--- src/rtl/apb_uart_tx_arbiter_if.sv ---
// apb_uart_tx_arbiter_if
// Handshake bundle between the APB front-ends, the TX arbiter and the
// UART TX frame serializer. Three channels are grouped here:
//   req_*   : APB-side write/read requests
//   rsp_*   : read responses returned from the APB master port
//   frame_* : 56-bit frame offered to the serializer
// The slave modport is the arbiter's view of the bundle.
// The master modport is the view of the surrounding sources and the sink.

interface apb_uart_tx_arbiter_if;

    logic        req_valid;
    logic        req_write;
    logic [15:0] req_addr;
    logic [31:0] req_wdata;
    logic        req_ready;

    logic        rsp_valid;
    logic [31:0] rsp_rdata;
    logic        rsp_ready;

    logic        frame_valid;
    logic [55:0] frame_data;
    logic        frame_ready;

    modport slave (
        input  req_valid,
        input  req_write,
        input  req_addr,
        input  req_wdata,
        output req_ready,
        input  rsp_valid,
        input  rsp_rdata,
        output rsp_ready,
        output frame_valid,
        output frame_data,
        input  frame_ready
    );

    modport master (
        output req_valid,
        output req_write,
        output req_addr,
        output req_wdata,
        input  req_ready,
        output rsp_valid,
        output rsp_rdata,
        input  rsp_ready,
        input  frame_valid,
        input  frame_data,
        output frame_ready
    );

endinterface

--- src/rtl/apb_uart_tx_arbiter.sv ---
// apb_uart_tx_arbiter
// Shares the single UART TX frame path between APB-side requests
// (WREQ/RREQ) and returned read responses (RRES). A two-state FSM grants
// one source in IDLE, registers the 56-bit frame {type, addr, data} and
// holds it in SEND until the serializer accepts it. An outstanding-read
// counter keeps RREQs ineligible once MAX_RD_OUT reads are in flight.
//
// Optional feature macro: RSP_PRIORITY_EN
//   defined     : an eligible response always beats an eligible request
//   not defined : ties between the two sources alternate (round-robin)

module apb_uart_tx_arbiter #(
    parameter int MAX_RD_OUT = 2,
    parameter int CNT_W      = 4
) (
    input  logic                 clk_apb,
    input  logic                 rst_apb,
    apb_uart_tx_arbiter_if.slave bus,
    input  logic                 rd_done,
    output logic [CNT_W-1:0]     rd_outstanding,
    output logic                 rd_err,
    output logic                 busy
);

    localparam logic [CNT_W-1:0] MAX_CNT  = CNT_W'(MAX_RD_OUT);
    localparam logic [7:0]       TYPE_WREQ = 8'h01;
    localparam logic [7:0]       TYPE_RREQ = 8'h02;
    localparam logic [7:0]       TYPE_RRES = 8'h03;

    // Encoding of the round-robin memory: which source won the last grant.
    localparam logic LG_REQ = 1'b0;
    localparam logic LG_RSP = 1'b1;

    typedef enum logic {
        IDLE = 1'b0,
        SEND = 1'b1
    } state_t;

    state_t             state;
    logic               last_grant;
    logic               frame_valid_q;
    logic [55:0]        frame_data_q;
    logic [CNT_W-1:0]   rd_cnt;
    logic               rd_err_q;

    logic               req_elig;
    logic               rsp_elig;
    logic               pick_rsp;
    logic               grant_req;
    logic               grant_rsp;
    logic               rd_inc;
    logic [55:0]        req_frame;

    // Eligibility, arbitration decision and the grant pulses for this cycle.
    // Grants are also gated by the reset input so no ready pulse can escape
    // while the block is held in reset.
    always_comb begin
        req_elig = bus.req_valid && (bus.req_write || (rd_cnt < MAX_CNT));
        rsp_elig = bus.rsp_valid;
`ifdef RSP_PRIORITY_EN
        pick_rsp = rsp_elig;
`else
        pick_rsp = rsp_elig && (!req_elig || (last_grant == LG_REQ));
`endif
        grant_rsp = rst_apb && (state == IDLE) && pick_rsp;
        grant_req = rst_apb && (state == IDLE) && req_elig && !pick_rsp;
        rd_inc    = grant_req && !bus.req_write;
        req_frame = bus.req_write ? {TYPE_WREQ, bus.req_addr, bus.req_wdata}
                                  : {TYPE_RREQ, bus.req_addr, 32'h0000_0000};
    end

    assign bus.req_ready   = grant_req;
    assign bus.rsp_ready   = grant_rsp;
    assign bus.frame_valid = frame_valid_q;
    assign bus.frame_data  = frame_data_q;
    assign rd_outstanding  = rd_cnt;
    assign rd_err          = rd_err_q;
    assign busy            = (state == SEND);

    // Grant/send FSM: capture the frame on a grant, hold it until accepted.
    always_ff @(posedge clk_apb or negedge rst_apb) begin
        if (!rst_apb) begin
            state         <= IDLE;
            last_grant    <= LG_REQ;
            frame_valid_q <= 1'b0;
            frame_data_q  <= '0;
        end else begin
            case (state)
                IDLE: begin
                    if (grant_rsp) begin
                        frame_data_q  <= {TYPE_RRES, 16'h0000, bus.rsp_rdata};
                        frame_valid_q <= 1'b1;
                        last_grant    <= LG_RSP;
                        state         <= SEND;
                    end else if (grant_req) begin
                        frame_data_q  <= req_frame;
                        frame_valid_q <= 1'b1;
                        last_grant    <= LG_REQ;
                        state         <= SEND;
                    end
                end
                SEND: begin
                    if (bus.frame_ready) begin
                        frame_valid_q <= 1'b0;
                        state         <= IDLE;
                    end
                end
                default: begin
                    frame_valid_q <= 1'b0;
                    state         <= IDLE;
                end
            endcase
        end
    end

    // Outstanding-read counter and the sticky underflow flag.
    always_ff @(posedge clk_apb or negedge rst_apb) begin
        if (!rst_apb) begin
            rd_cnt   <= '0;
            rd_err_q <= 1'b0;
        end else begin
            if (rd_inc && !rd_done) begin
                rd_cnt <= rd_cnt + CNT_W'(1);
            end else if (!rd_inc && rd_done && (rd_cnt != '0)) begin
                rd_cnt <= rd_cnt - CNT_W'(1);
            end
            if (rd_done && (rd_cnt == '0)) begin
                rd_err_q <= 1'b1;
            end
        end
    end

endmodule

--- src/flat_wrapper.sv ---
// flat-port wrapper written by rule: the top's interface ports become plain ports
module apb_uart_tx_arbiter_flat 
#(
    parameter int MAX_RD_OUT = 2,
    parameter int CNT_W      = 4
)
  (clk_apb, rst_apb, rd_done, rd_outstanding, rd_err, busy, bus_req_valid, bus_req_write, bus_req_addr, bus_req_wdata, bus_req_ready, bus_rsp_valid, bus_rsp_rdata, bus_rsp_ready, bus_frame_valid, bus_frame_data, bus_frame_ready);
  apb_uart_tx_arbiter_if bus_i ();
  input  logic clk_apb;
  input  logic rst_apb;
  input  logic rd_done;
  output logic [CNT_W-1:0] rd_outstanding;
  output logic rd_err;
  output logic busy;
  input wire logic [$bits(bus_i.req_valid)-1:0] bus_req_valid;
  input wire logic [$bits(bus_i.req_write)-1:0] bus_req_write;
  input wire logic [$bits(bus_i.req_addr)-1:0] bus_req_addr;
  input wire logic [$bits(bus_i.req_wdata)-1:0] bus_req_wdata;
  output wire logic [$bits(bus_i.req_ready)-1:0] bus_req_ready;
  input wire logic [$bits(bus_i.rsp_valid)-1:0] bus_rsp_valid;
  input wire logic [$bits(bus_i.rsp_rdata)-1:0] bus_rsp_rdata;
  output wire logic [$bits(bus_i.rsp_ready)-1:0] bus_rsp_ready;
  output wire logic [$bits(bus_i.frame_valid)-1:0] bus_frame_valid;
  output wire logic [$bits(bus_i.frame_data)-1:0] bus_frame_data;
  input wire logic [$bits(bus_i.frame_ready)-1:0] bus_frame_ready;
  assign bus_i.req_valid = bus_req_valid;
  assign bus_i.req_write = bus_req_write;
  assign bus_i.req_addr = bus_req_addr;
  assign bus_i.req_wdata = bus_req_wdata;
  assign bus_req_ready = bus_i.req_ready;
  assign bus_i.rsp_valid = bus_rsp_valid;
  assign bus_i.rsp_rdata = bus_rsp_rdata;
  assign bus_rsp_ready = bus_i.rsp_ready;
  assign bus_frame_valid = bus_i.frame_valid;
  assign bus_frame_data = bus_i.frame_data;
  assign bus_i.frame_ready = bus_frame_ready;
  apb_uart_tx_arbiter #(.MAX_RD_OUT(MAX_RD_OUT), .CNT_W(CNT_W)) u_core (.clk_apb(clk_apb), .rst_apb(rst_apb), .bus(bus_i), .rd_done(rd_done), .rd_outstanding(rd_outstanding), .rd_err(rd_err), .busy(busy));
endmodule
--- config.mk ---
export PLATFORM = asap7
export DESIGN_NAME = apb_uart_tx_arbiter_flat
export DESIGN_NICKNAME = d
export VERILOG_FILES = /design/src/rtl/apb_uart_tx_arbiter_if.sv /design/src/rtl/apb_uart_tx_arbiter.sv /design/src/flat_wrapper.sv
export SDC_FILE = /design/constraint.sdc
export NUM_CORES = 1
export LEC_CHECK = 0
export ABC_CLOCK_PERIOD_IN_PS = 290
export BUFFER_PORTS_ARGS = -buffer_cell BUFx2_ASAP7_75t_R
export CORE_ASPECT_RATIO = 0.75
export CORE_MARGIN = 1
export CORE_UTILIZATION = 40
export CORNER = BC
export DETAILED_ROUTE_END_ITERATION = 8
export PLACE_DENSITY = 0.78
export SLEW_MARGIN = 10
export SYNTH_ARGS = -nofsm -noshare
export SYNTH_HDL_FRONTEND = slang
export SYNTH_SLANG_ARGS = --single-unit
--- constraint.sdc ---
# times in ps, capacitances in fF
create_clock -name clk_apb -period 290 [get_ports clk_apb]
set_input_delay 43.5 -clock clk_apb [delete_from_list [all_inputs] [get_ports clk_apb]]
set_output_delay 43.5 -clock clk_apb [all_outputs]
set_load 1 [all_outputs]
==> results of run 1 <==
[critical path, stage by stage, from the launching register on]
cell and delay (ps):
DFFASRHQNx1 61, AO31x2 25, AO31x2 32, INVx2 31, BUFx2 24
[metal layers]
layer / up-vias / global-route usage (%) / wire (um)
M4: 82 / 5.02 / 143
M5: 0 / 4.15 / 75
M2: 1718 / 18.1 / 348
M7: - / 0 / 0
M6: 0 / 0 / 0
M3: 278 / 15.5 / 439
M1: 1191 / - / -
[where the power goes]
| part | switching (uW) | total (uW) | internal [uW] |
|---|---|---|---|
| logic | 248 | 570 | 321 |
| clock network | 113 | 269 | 156 |
| registers | 60.6 | 523 | 462 |
| total | 422 | 1360 | 939 |
[worst max path at each step]
stage,start,to,slack (ps),cells after the start
global placement,u_core.rd_outstanding[1],u_core.bus.frame_data[28],52,5
CTS,u_core.rd_outstanding[3],bus_rsp_ready,3,4
floorplan,u_core.busy,u_core.bus.frame_data[10],99,5
finish,u_core.rd_outstanding[2],bus_rsp_ready,24,4
global route,u_core.rd_outstanding[2],bus_rsp_ready,17,4
detailed placement,u_core.rd_outstanding[1],u_core.bus.frame_data[29],46,5
[logic make-up (layout without fill, tap and decap cells)]
| logic type | after synthesis | after routing |
|---|---|---|
| DFF | 58 | 58 |
| and+or+nand+nor | 18 | 18 |
| buffers and inverters | 85 | 229 |
| xor gates and xnor gates | 1 | 1 |
| AOI/OAI and AO/OA | 78 | 78 |
| other | 2 | 64 |
[registers in the layout, summed over array words and instances (netlist names)]
register	count
u_core.bus.frame_valid	1
u_core.bus.frame_data	50
u_core.rd_err	1
u_core.busy	1
u_core.rd_outstanding	4
u_core.last_grant	1
[cell type report]
type / instances / area [sq um] / share of cell area, %
clock inverter: 3 / 0.219 / 0.397
multi-input combinational: 97 / 12.7 / 23.0
sequential: 58 / 22.0 / 39.9
tap: 62 / 1.81 / 3.28
timing repair buffer: 152 / 11.2 / 20.3
inverter: 61 / 2.68 / 4.87
clock buffer: 13 / 1.74 / 3.15
tie: 64 / 2.80 / 5.08
[through the flow]
stage          util, %  worst slack [ps]  total power, uW
5_1_grt           57.5              17.1             1410
3_3_place_gp      55.2              52.3             1090
4_1_cts           57.3              2.73             1360
2_1_floorplan        -              99.0              907
3_5_place_dp      55.2              45.7             1090
6_report          57.5              23.9             1360
[cells in the final DEF, fill, tap and decap left out, types with 2 or more instances in the layout]
master,instances
OA211x2,17
TIELOx1,6
DFFASRHQNx1,58
BUFx4,9
BUFx12,2
AND4x1,4
BUFx3,6
OAI21x1,2
AO222x2,32
INVx3,3
TIEHIx1,58
BUFx8,2
BUFx2,146
INVx1,60
AND3x1,4
AO31x2,2
NAND3x1,2
NOR2x1,2
AO21x1,21
NAND2x1,4
[what timing repair did]
action,4_1_cts,5_1_grt
setup endpoints to repair,0,1
setup buffers,0,2
hold buffers,1,0
hold endpoints to repair,1,0
==> key figures, run 1 <==
STA
  – Finish-stage setup viols: 0
  – Pins Over Slew Limit: 0
  – Hold slack final: 2.30 ps
  – Fin crit share: roughly nine tenths
  – Setup TNS: 0 ps
  – F_max: 3.76 GHz
  – Worst clock skew: 2.69 ps
  – Max_slew headroom: 53.2%
  – Unrepaired setup endpoints after global routing: false
  – Final min period: 266 ps
  – Fin. Hold Viols: 0
  – Worst-margin pin slew: 150 ps

Clock tree
  – CTS HTree Levels: 3
  – CTS resizes: 0
  – Root Driver: BUFx4
  – CTS clk-pin slew, worst paths: around 15 ps
  – CTS tree: done
  – Clock sinks: 58
  – Clock latency on the worst-skew pair: between 40 and 50 ps
  – CTS buffer count: 9
  – Clk buf depth: 2

Critical path
  – Critical Path RT: between 200 and 250 ps
  – CP max FO: 19
  – Worst path arrival time: ~220 ps
  – Origin of the critical flop-to-flop path: u_core.busy
  – R2R setup slack: between 40 and 50 ps
  – Worst Reg-to-Reg Cells: 4
  – Startpoint types: register
  – FF-to-FF End: u_core.bus.frame_data[13]
  – Crit. End Element: primary output
  – Crit path kind: reg2out

Detailed routing
  – WL/cell: 1.97 um
  – Routed vias/inst: ~6.4
  – Post-route DRC: 0
  – 1st-iter DRT viols: between 100 and 150
  – Final ANT Viol Nets: 0
  – Vias: 3269
  – TritonRoute pass-1 iters: 4
  – WL final: 1010 um

Placement
  – Dpl cells: 491
  – GPL Wtd Cong: around 0.56
  – Port Buf Inserts: 145
  – HPWL Detailed: 770 um
  – Cell Area, Placed: 52.9 sq um

GRT
  – Number of global-route vias before repair: 3187
  – Total track usage: 8.59%
  – Grt ovf: 0
  – Pin count of the biggest net entering global routing: 58
  – First-pass GRT wire length: 1530 um

Logic synthesis
  – Ys Warns: 1
  – Flops & latches, synth: between 50 and 60
  – Simple-gate share of the synthesized area: under 10%
  – Netlist cell types: 26
  – Mapped Cells: 242
  – Synth top area share: between 50% and 60%
  – Ranking of synthesized cells by area: DFFASRHQNx1 (56%), AO222x2 (14%), INVx1 (6.6%)
  – Largest family of logic cells by synthesized area: compound AO/OA/AOI/OAI gates
  – Xor-xnor portion of the synthesized cell area: 0.406%
  – Post-synthesis cell area: 39.5 sq um
  – Leading area contributor after synthesis: DFFASRHQNx1
  – Register area share after synthesis: a little under three fifths
  – Post-synthesis compound-gate area fraction: between 20% and 30%
  – Most used DFF post-synth: DFFASRHQNx1
  – Most frequent cell after synthesis: INVx1
  – Syn_area_per_cell: 0.163 sq um
  – Fraction of registers with async set/reset: 100%
  – Post-synthesis adder-cell area fraction: 0%
  – Post-synth top cells: INVx1 (60), DFFASRHQNx1 (58), AO222x2 (32)

Layout
  – Area growth syn-to-layout: 39.3%
  – Number of diodes: 0
  – Fraction of layout cells with a size suffix above 1: 49.8%
  – Non-Filler Instances: 510
  – Nets: 530
  – Finished Cell Area: 55.1 sq um
  – FILL cells: 499

Floorplan
  – Die ar.: 143 sq um
  – Core area: 95.8 sq um
  – Starting Density: about two fifths
  – Die height: ~11 um
  – Die width: 13.5 um
  – I/O pin total: 152
  – # rows: 31

Power and ir drop
  – Leak: 0.0233 uW
  – Peak VDD IR: around 5200 uV
  – Power density of the placed cells: 24700 nW/um^2

Job
  – # Max-Cap Violations: 0

Hold path
  – Type of the most critical hold path: in2async

Outcome
  – Result of the run: finished clean
Power figures use the tool's default switching activity.
==> run 2, diff against run 1 <==
--- a/config.mk
+++ b/config.mk
@@ -9,10 +9,10 @@
 export BUFFER_PORTS_ARGS = -buffer_cell BUFx2_ASAP7_75t_R
 export CORE_ASPECT_RATIO = 0.75
 export CORE_MARGIN = 1
-export CORE_UTILIZATION = 40
+export CORE_UTILIZATION = 51
 export CORNER = BC
 export DETAILED_ROUTE_END_ITERATION = 8
-export PLACE_DENSITY = 0.78
+export PLACE_DENSITY = 0.93
 export SLEW_MARGIN = 10
 export SYNTH_ARGS = -nofsm -noshare
 export SYNTH_HDL_FRONTEND = slang
==> key figures, run 2 (synthesis gave the netlist of run 1 again) <==
Outcome
  – Result of the run: finished clean

GRT
  – GR peak layer: M2
  – Pin count of the biggest net entering global routing: between 50 and 60
  – GRT M3 Usage: 19.7%
  – Total track usage: between 10% and 20%
  – Number of global-route vias before repair: 3212
  – Grt M2 use: 20.7%
  – M4 GRT Util: 4.19%
  – First-pass GRT wire length: 1500 um
  – Grt ovf: 0

Placement
  – HPWL Detailed: 746 um
  – Cell Area, Placed: 52.7 sq um
  – Port Buf Inserts: about 150
  – GPL Wtd Cong: between 0.5 and 0.6
  – Dpl cells: 484
  – Worst slack, placed: between 40 and 50 ps

STA
  – Fin crit share: 93.8%
  – Final min period: 272 ps
  – Worst-margin pin slew: around 130 ps
  – Fin. Hold Viols: 0
  – Worst clock skew: 3.50 ps
  – Pins Over Slew Limit: 0
  – Finish-stage setup viols: 0
  – Setup TNS: 0 ps
  – F_max: 3.68 GHz
  – Final worst setup slack: between 15 and 20 ps
  – Unrepaired setup endpoints after global routing: false
  – Max_slew headroom: 60.4%

Detailed routing
  – Final ANT Viol Nets: 0
  – Post-route DRC: 0
  – WL/cell: 1.95 um
  – Vias: roughly 3.4k
  – WL final: 983 um
  – 1st-iter DRT viols: 131
  – Routed vias/inst: 6.73
  – TritonRoute pass-1 iters: 3

Layout
  – Commonest cells after routing, fill and taps aside: BUFx2 (156), INVx1 (60), DFFASRHQNx1 (58), TIEHIx1 (58), AO222x2 (32)
  – Number of diodes: 0
  – Commonest non-fill, non-tap cell in the layout: BUFx2
  – Non-Filler Instances: 503
  – Area growth syn-to-layout: 38.0%
  – Nets: 531
  – FILL cells: 381
  – Largest register FFs: 50
  – Finished Cell Area: 54.6 sq um
  – Fraction of layout cells with a size suffix above 1: 49.9%

Hold path
  – WHS Path Cells: 2
  – Type of the most critical hold path: in2reg

Clock tree
  – Clk buf depth: 2
  – Clock latency on the worst-skew pair: 45 ps
  – CTS clk-pin slew, worst paths: 23 ps
  – CTS tree: done
  – CTS HTree Levels: 3
  – CTS buffer count: 9
  – Root Driver: BUFx2
  – Clock sinks: 58

Critical path
  – Most frequent CP cell: AO31x2
  – Crit. End Element: primary output
  – CP max stage cell: DFFASRHQNx1
  – CP max FO: 19
  – Stages on worst setup path: 4
  – Crit path kind: reg2out
  – Worst Reg-to-Reg Cells: 5
  – Max incr delay on CP: 64 ps
  – Worst path arrival time: 228 ps
  – Critical Path RT: 247 ps
  – Worst path bufs/invs: 2
  – Cell breakdown of the critical path: AO31x2 -> AO31x2 -> INVx2 -> BUFx2
  – Crit-path leading delay family: flip-flops
  – Startpoint types: register

Job
  – # Max-Cap Violations: 0

Floorplan
  – Die width: 12.2 um
  – Starting Density: a little over half
  – # rows: 27
  – I/O pin total: about 150
  – Die height: ~9.6 um
  – Core area: 73.6 sq um
  – Die ar.: 117 sq um

Power and ir drop
  – Leak: 0.0230 uW
  – Peak VDD IR: 6950 uV
  – Power density of the placed cells: 24100 nW/um^2
  – Pwr Total: between 1000 and 1500 uW
==> run 2: changes by cell type in the layout (fill, tap and decap cells not counted) <==
cell,delta
BUFx8,-1
BUFx3,+1
BUFx4,-9
INVx4,+1
INVx3,-1
BUFx2,+10
==> run 2: path summary, 6_finish.rpt <==
kind	start	slack (ps)	endpoint
max in group asynchronous	rst_apb	203	u_core.bus.frame_data[39]
max reg2reg	u_core.rd_outstanding[2]	55	u_core.bus.frame_data[18]
max	u_core.rd_outstanding[2]	18	bus_rsp_ready
min in group asynchronous	rst_apb	6	u_core.busy
min	bus_frame_ready	4	u_core.busy
min reg2reg	u_core.rd_err	38	u_core.rd_err
==> run 2: report_power, final <==
| part | internal, uW | leakage [uW] | switching (uW) |
|---|---|---|---|
| Sequential | 460 | 0.00664 | 64.3 |
| Combinational | 320 | 0.0151 | 247 |
| Clock | 113 | 0.00121 | 112 |
| Total | 893 | 0.0230 | 424 |
==> run 2: worst reg2reg max path: cells and delay by family, from the launching register on <==
| family | cells | stage delay, ps |
|---|---|---|
| AO/OA/AOI/OAI | 3 | 104 |
| buffers and inverters | 2 | 63 |
| flip-flops | 1 | 64 |
==> run 2: through the flow <==
stage / util, % / hold slack (ps)
final: 74.1 / 4.23
after global routing: 74.1 / 1.73
after floorplan: - / 26.6
after global placement: 71.6 / 38.0
after detailed placement: 71.6 / 37.4
after CTS: 73.9 / 3.42
==> run 2: layer usage <==
layer  vias to the layer above  wire length (um)  share of wire (%)
M5                           2                93                9.5
M3                         324               447                 45
M7                           -                 0                  0
M1                        1193                 -                  -
M4                         105               122                 12
M2                        1760               320                 33
M6                           0                 0                  0
==> run 2: area by class of cell <==
class / instances / area, sq um / area share (%)
Sequential cell: 58 / 22.0 / 40.3
Tie cell: 64 / 2.80 / 5.13
Clock inverter: 3 / 0.233 / 0.428
Inverter: 61 / 2.68 / 4.92
Timing Repair Buffer: 153 / 11.3 / 20.6
Tap cell: 54 / 1.57 / 2.89
Multi-Input combinational cell: 97 / 12.7 / 23.2
Clock buffer: 13 / 1.37 / 2.51
==> run 2: what timing repair did <==
| action | in CTS | in global routing |
|---|---|---|
| hold buffers | 1 | 0 |
| hold endpoints to repair | 5 | 0 |
| endpoints found under the setup margin | 0 | 1 |
| gates resized for setup | 0 | 0 |
| setup buffers | 0 | 2 |
==> run 3, diff against run 2 <==
--- a/config.mk
+++ b/config.mk
@@ -12,7 +12,7 @@
 export CORE_UTILIZATION = 51
 export CORNER = BC
 export DETAILED_ROUTE_END_ITERATION = 8
-export PLACE_DENSITY = 0.93
+export PLACE_DENSITY = 0.89
 export SLEW_MARGIN = 10
 export SYNTH_ARGS = -nofsm -noshare
 export SYNTH_HDL_FRONTEND = slang
==> key figures, run 3 (synthesis gave the netlist of run 1 again) <==
Detailed routing
  – Vias: about 3.4k
  – Final ANT Viol Nets: 0
  – TritonRoute pass-1 iters: 4
  – WL final: 1020 um
  – 1st-iter DRT viols: 108
  – WL/cell: just over 2 um
  – Post-route DRC: 0
  – Routed vias/inst: slightly below 7

Placement
  – Port Buf Inserts: 145
  – Worst slack, placed: about 48 ps
  – HPWL Detailed: 767 um
  – GPL Wtd Cong: 0.550
  – Cell Area, Placed: ~53 sq um

Layout
  – Nets: 532
  – Number of diodes: 0
  – Finished Cell Area: 54.6 sq um
  – Commonest cells after routing, fill and taps aside: BUFx2 (156), INVx1 (60), DFFASRHQNx1 (58), TIEHIx1 (58), AO222x2 (32)
  – Largest register FFs: 50
  – Fraction of layout cells with a size suffix above 1: 49.9%
  – Area growth syn-to-layout: 38.1%
  – Multi-input combinational cell area: 12.7 sq um
  – Register area: 22.0 sq um
  – FILL cells: 345
  – Commonest non-fill, non-tap cell in the layout: BUFx2

Clock tree
  – CTS clk-pin slew, worst paths: 22 ps
  – Clock latency on the worst-skew pair: ~44 ps
  – Clk buf depth: 2
  – Clock sinks: 58
  – Root Driver: BUFx2
  – CTS buffer count: 9
  – CTS HTree Levels: 3
  – CTS tree: done
  – Hold Buf Count CTS: 0

Floorplan
  – Core area: around 74 sq um
  – # rows: 27
  – Starting Density: between 50 and 60%
  – Die width: about 12 um
  – Die ar.: 117 sq um
  – Die height: 9.62 um
  – I/O pin total: about 150

STA
  – Setup TNS: 0 ps
  – Fin. Hold Viols: 0
  – Final worst setup slack: 25.3 ps
  – Hold slack final: 5.39 ps
  – Pins Over Slew Limit: 0
  – Worst-margin pin slew: 133 ps
  – Max_slew headroom: 58.5%
  – Final min period: about 260 ps
  – Fin crit share: between 90 and 100%
  – Unrepaired setup endpoints after global routing: false
  – Worst clock skew: 3.73 ps
  – F_max: between 3 and 4 GHz
  – Finish-stage setup viols: 0

Critical path
  – Cell breakdown of the critical path: AO31x2 -> AO31x2 -> INVx3 -> BUFx2
  – Crit-path leading delay family: flip-flops
  – Origin of the critical flop-to-flop path: u_core.rd_outstanding[2]
  – Crit. End Element: primary output
  – Worst path arrival time: 221 ps
  – Critical Path RT: 247 ps
  – Worst path bufs/invs: 2
  – Crit path kind: reg2out
  – CP max FO: 24
  – Startpoint types: register
  – Max incr delay on CP: 64 ps
  – CP Launch Point: u_core.rd_outstanding[2]
  – Most frequent CP cell: AO31x2
  – CP max stage cell: DFFASRHQNx1
  – R2R setup slack: between 60 and 70 ps

Power and ir drop
  – Leak: between 0.02 and 0.025 uW
  – Power density of the placed cells: 24200 nW/um^2
  – Peak VDD IR: 7860 uV

Hold path
  – Type of the most critical hold path: in2reg
  – Worst Hold Launch: bus_frame_ready

GRT
  – Number of global-route vias before repair: 3129
  – Pin count of the biggest net entering global routing: 59
  – First-pass GRT wire length: ~1500 um
  – Grt ovf: 0
  – Total track usage: 10.4%

Job
  – # Max-Cap Violations: 0

Outcome
  – Result of the run: finished clean
[run 3: report_power, final]
| group | total, uW | internal (uW) | switching, uW |
|---|---|---|---|
| clock | 218 | 113 | 105 |
| combinational | 578 | 327 | 251 |
| sequential | 523 | 460 | 62.7 |
[run 3: layout make-up]
class | count | area share, %
well taps | 54 | 2.88
inverters | 61 | 4.94
tie cells | 64 | 5.13
clock inverters | 1 | 0.134
multi-input cells | 97 | 23.2
repair buffers | 154 | 20.8
clock buffers | 14 | 2.64
flip-flops and latches | 58 | 40.3
[run 3: routing by layer]
| metal | GRT usage, % | vias to the layer above | wire length, um |
|---|---|---|---|
| M1 | - | 1194 | - |
| M2 | 22.7 | 1787 | 322 |
| M3 | 18.2 | 320 | 452 |
| M4 | 4.63 | 100 | 153 |
| M5 | 6.15 | 2 | 89 |
| M6 | 0 | 0 | 0 |
| M7 | 0 | - | 0 |
[run 3: final timing paths]
check / to / cells past startpoint
worst min register to register: u_core.rd_err / 1
worst max-delay path: bus_rsp_ready / 4
worst min-delay path: u_core.busy / 2
worst max register to register: u_core.bus.frame_data[11] / 5
max in group asynchronous: u_core.bus.frame_data[30] / 2
min in group asynchronous: u_core.bus.frame_data[33] / 2
[run 3: what timing repair did]
action	4_1_cts	5_1_grt
setup buffers	0	4
setup endpoints to repair	1	1
gates resized for setup	1	0
pin swaps	0	1
gates cloned	0	0
[run 3: per-stage QoR]
step           utilization, %  instances  total power [uW]
3_3_place_gp             71.6        484              1080
4_1_cts                  73.7        499              1310
6_report                 74.2        503              1320
2_1_floorplan               -        304               907
5_1_grt                  74.2        503              1360
3_5_place_dp             71.6        484              1100
[run 3: worst register-to-register path: cells and delay by family, from the launching register on]
family                 cells  stage delay, ps
AOI/OAI and AO/OA          3              95
DFF                        1              64
buffers and inverters      2              60
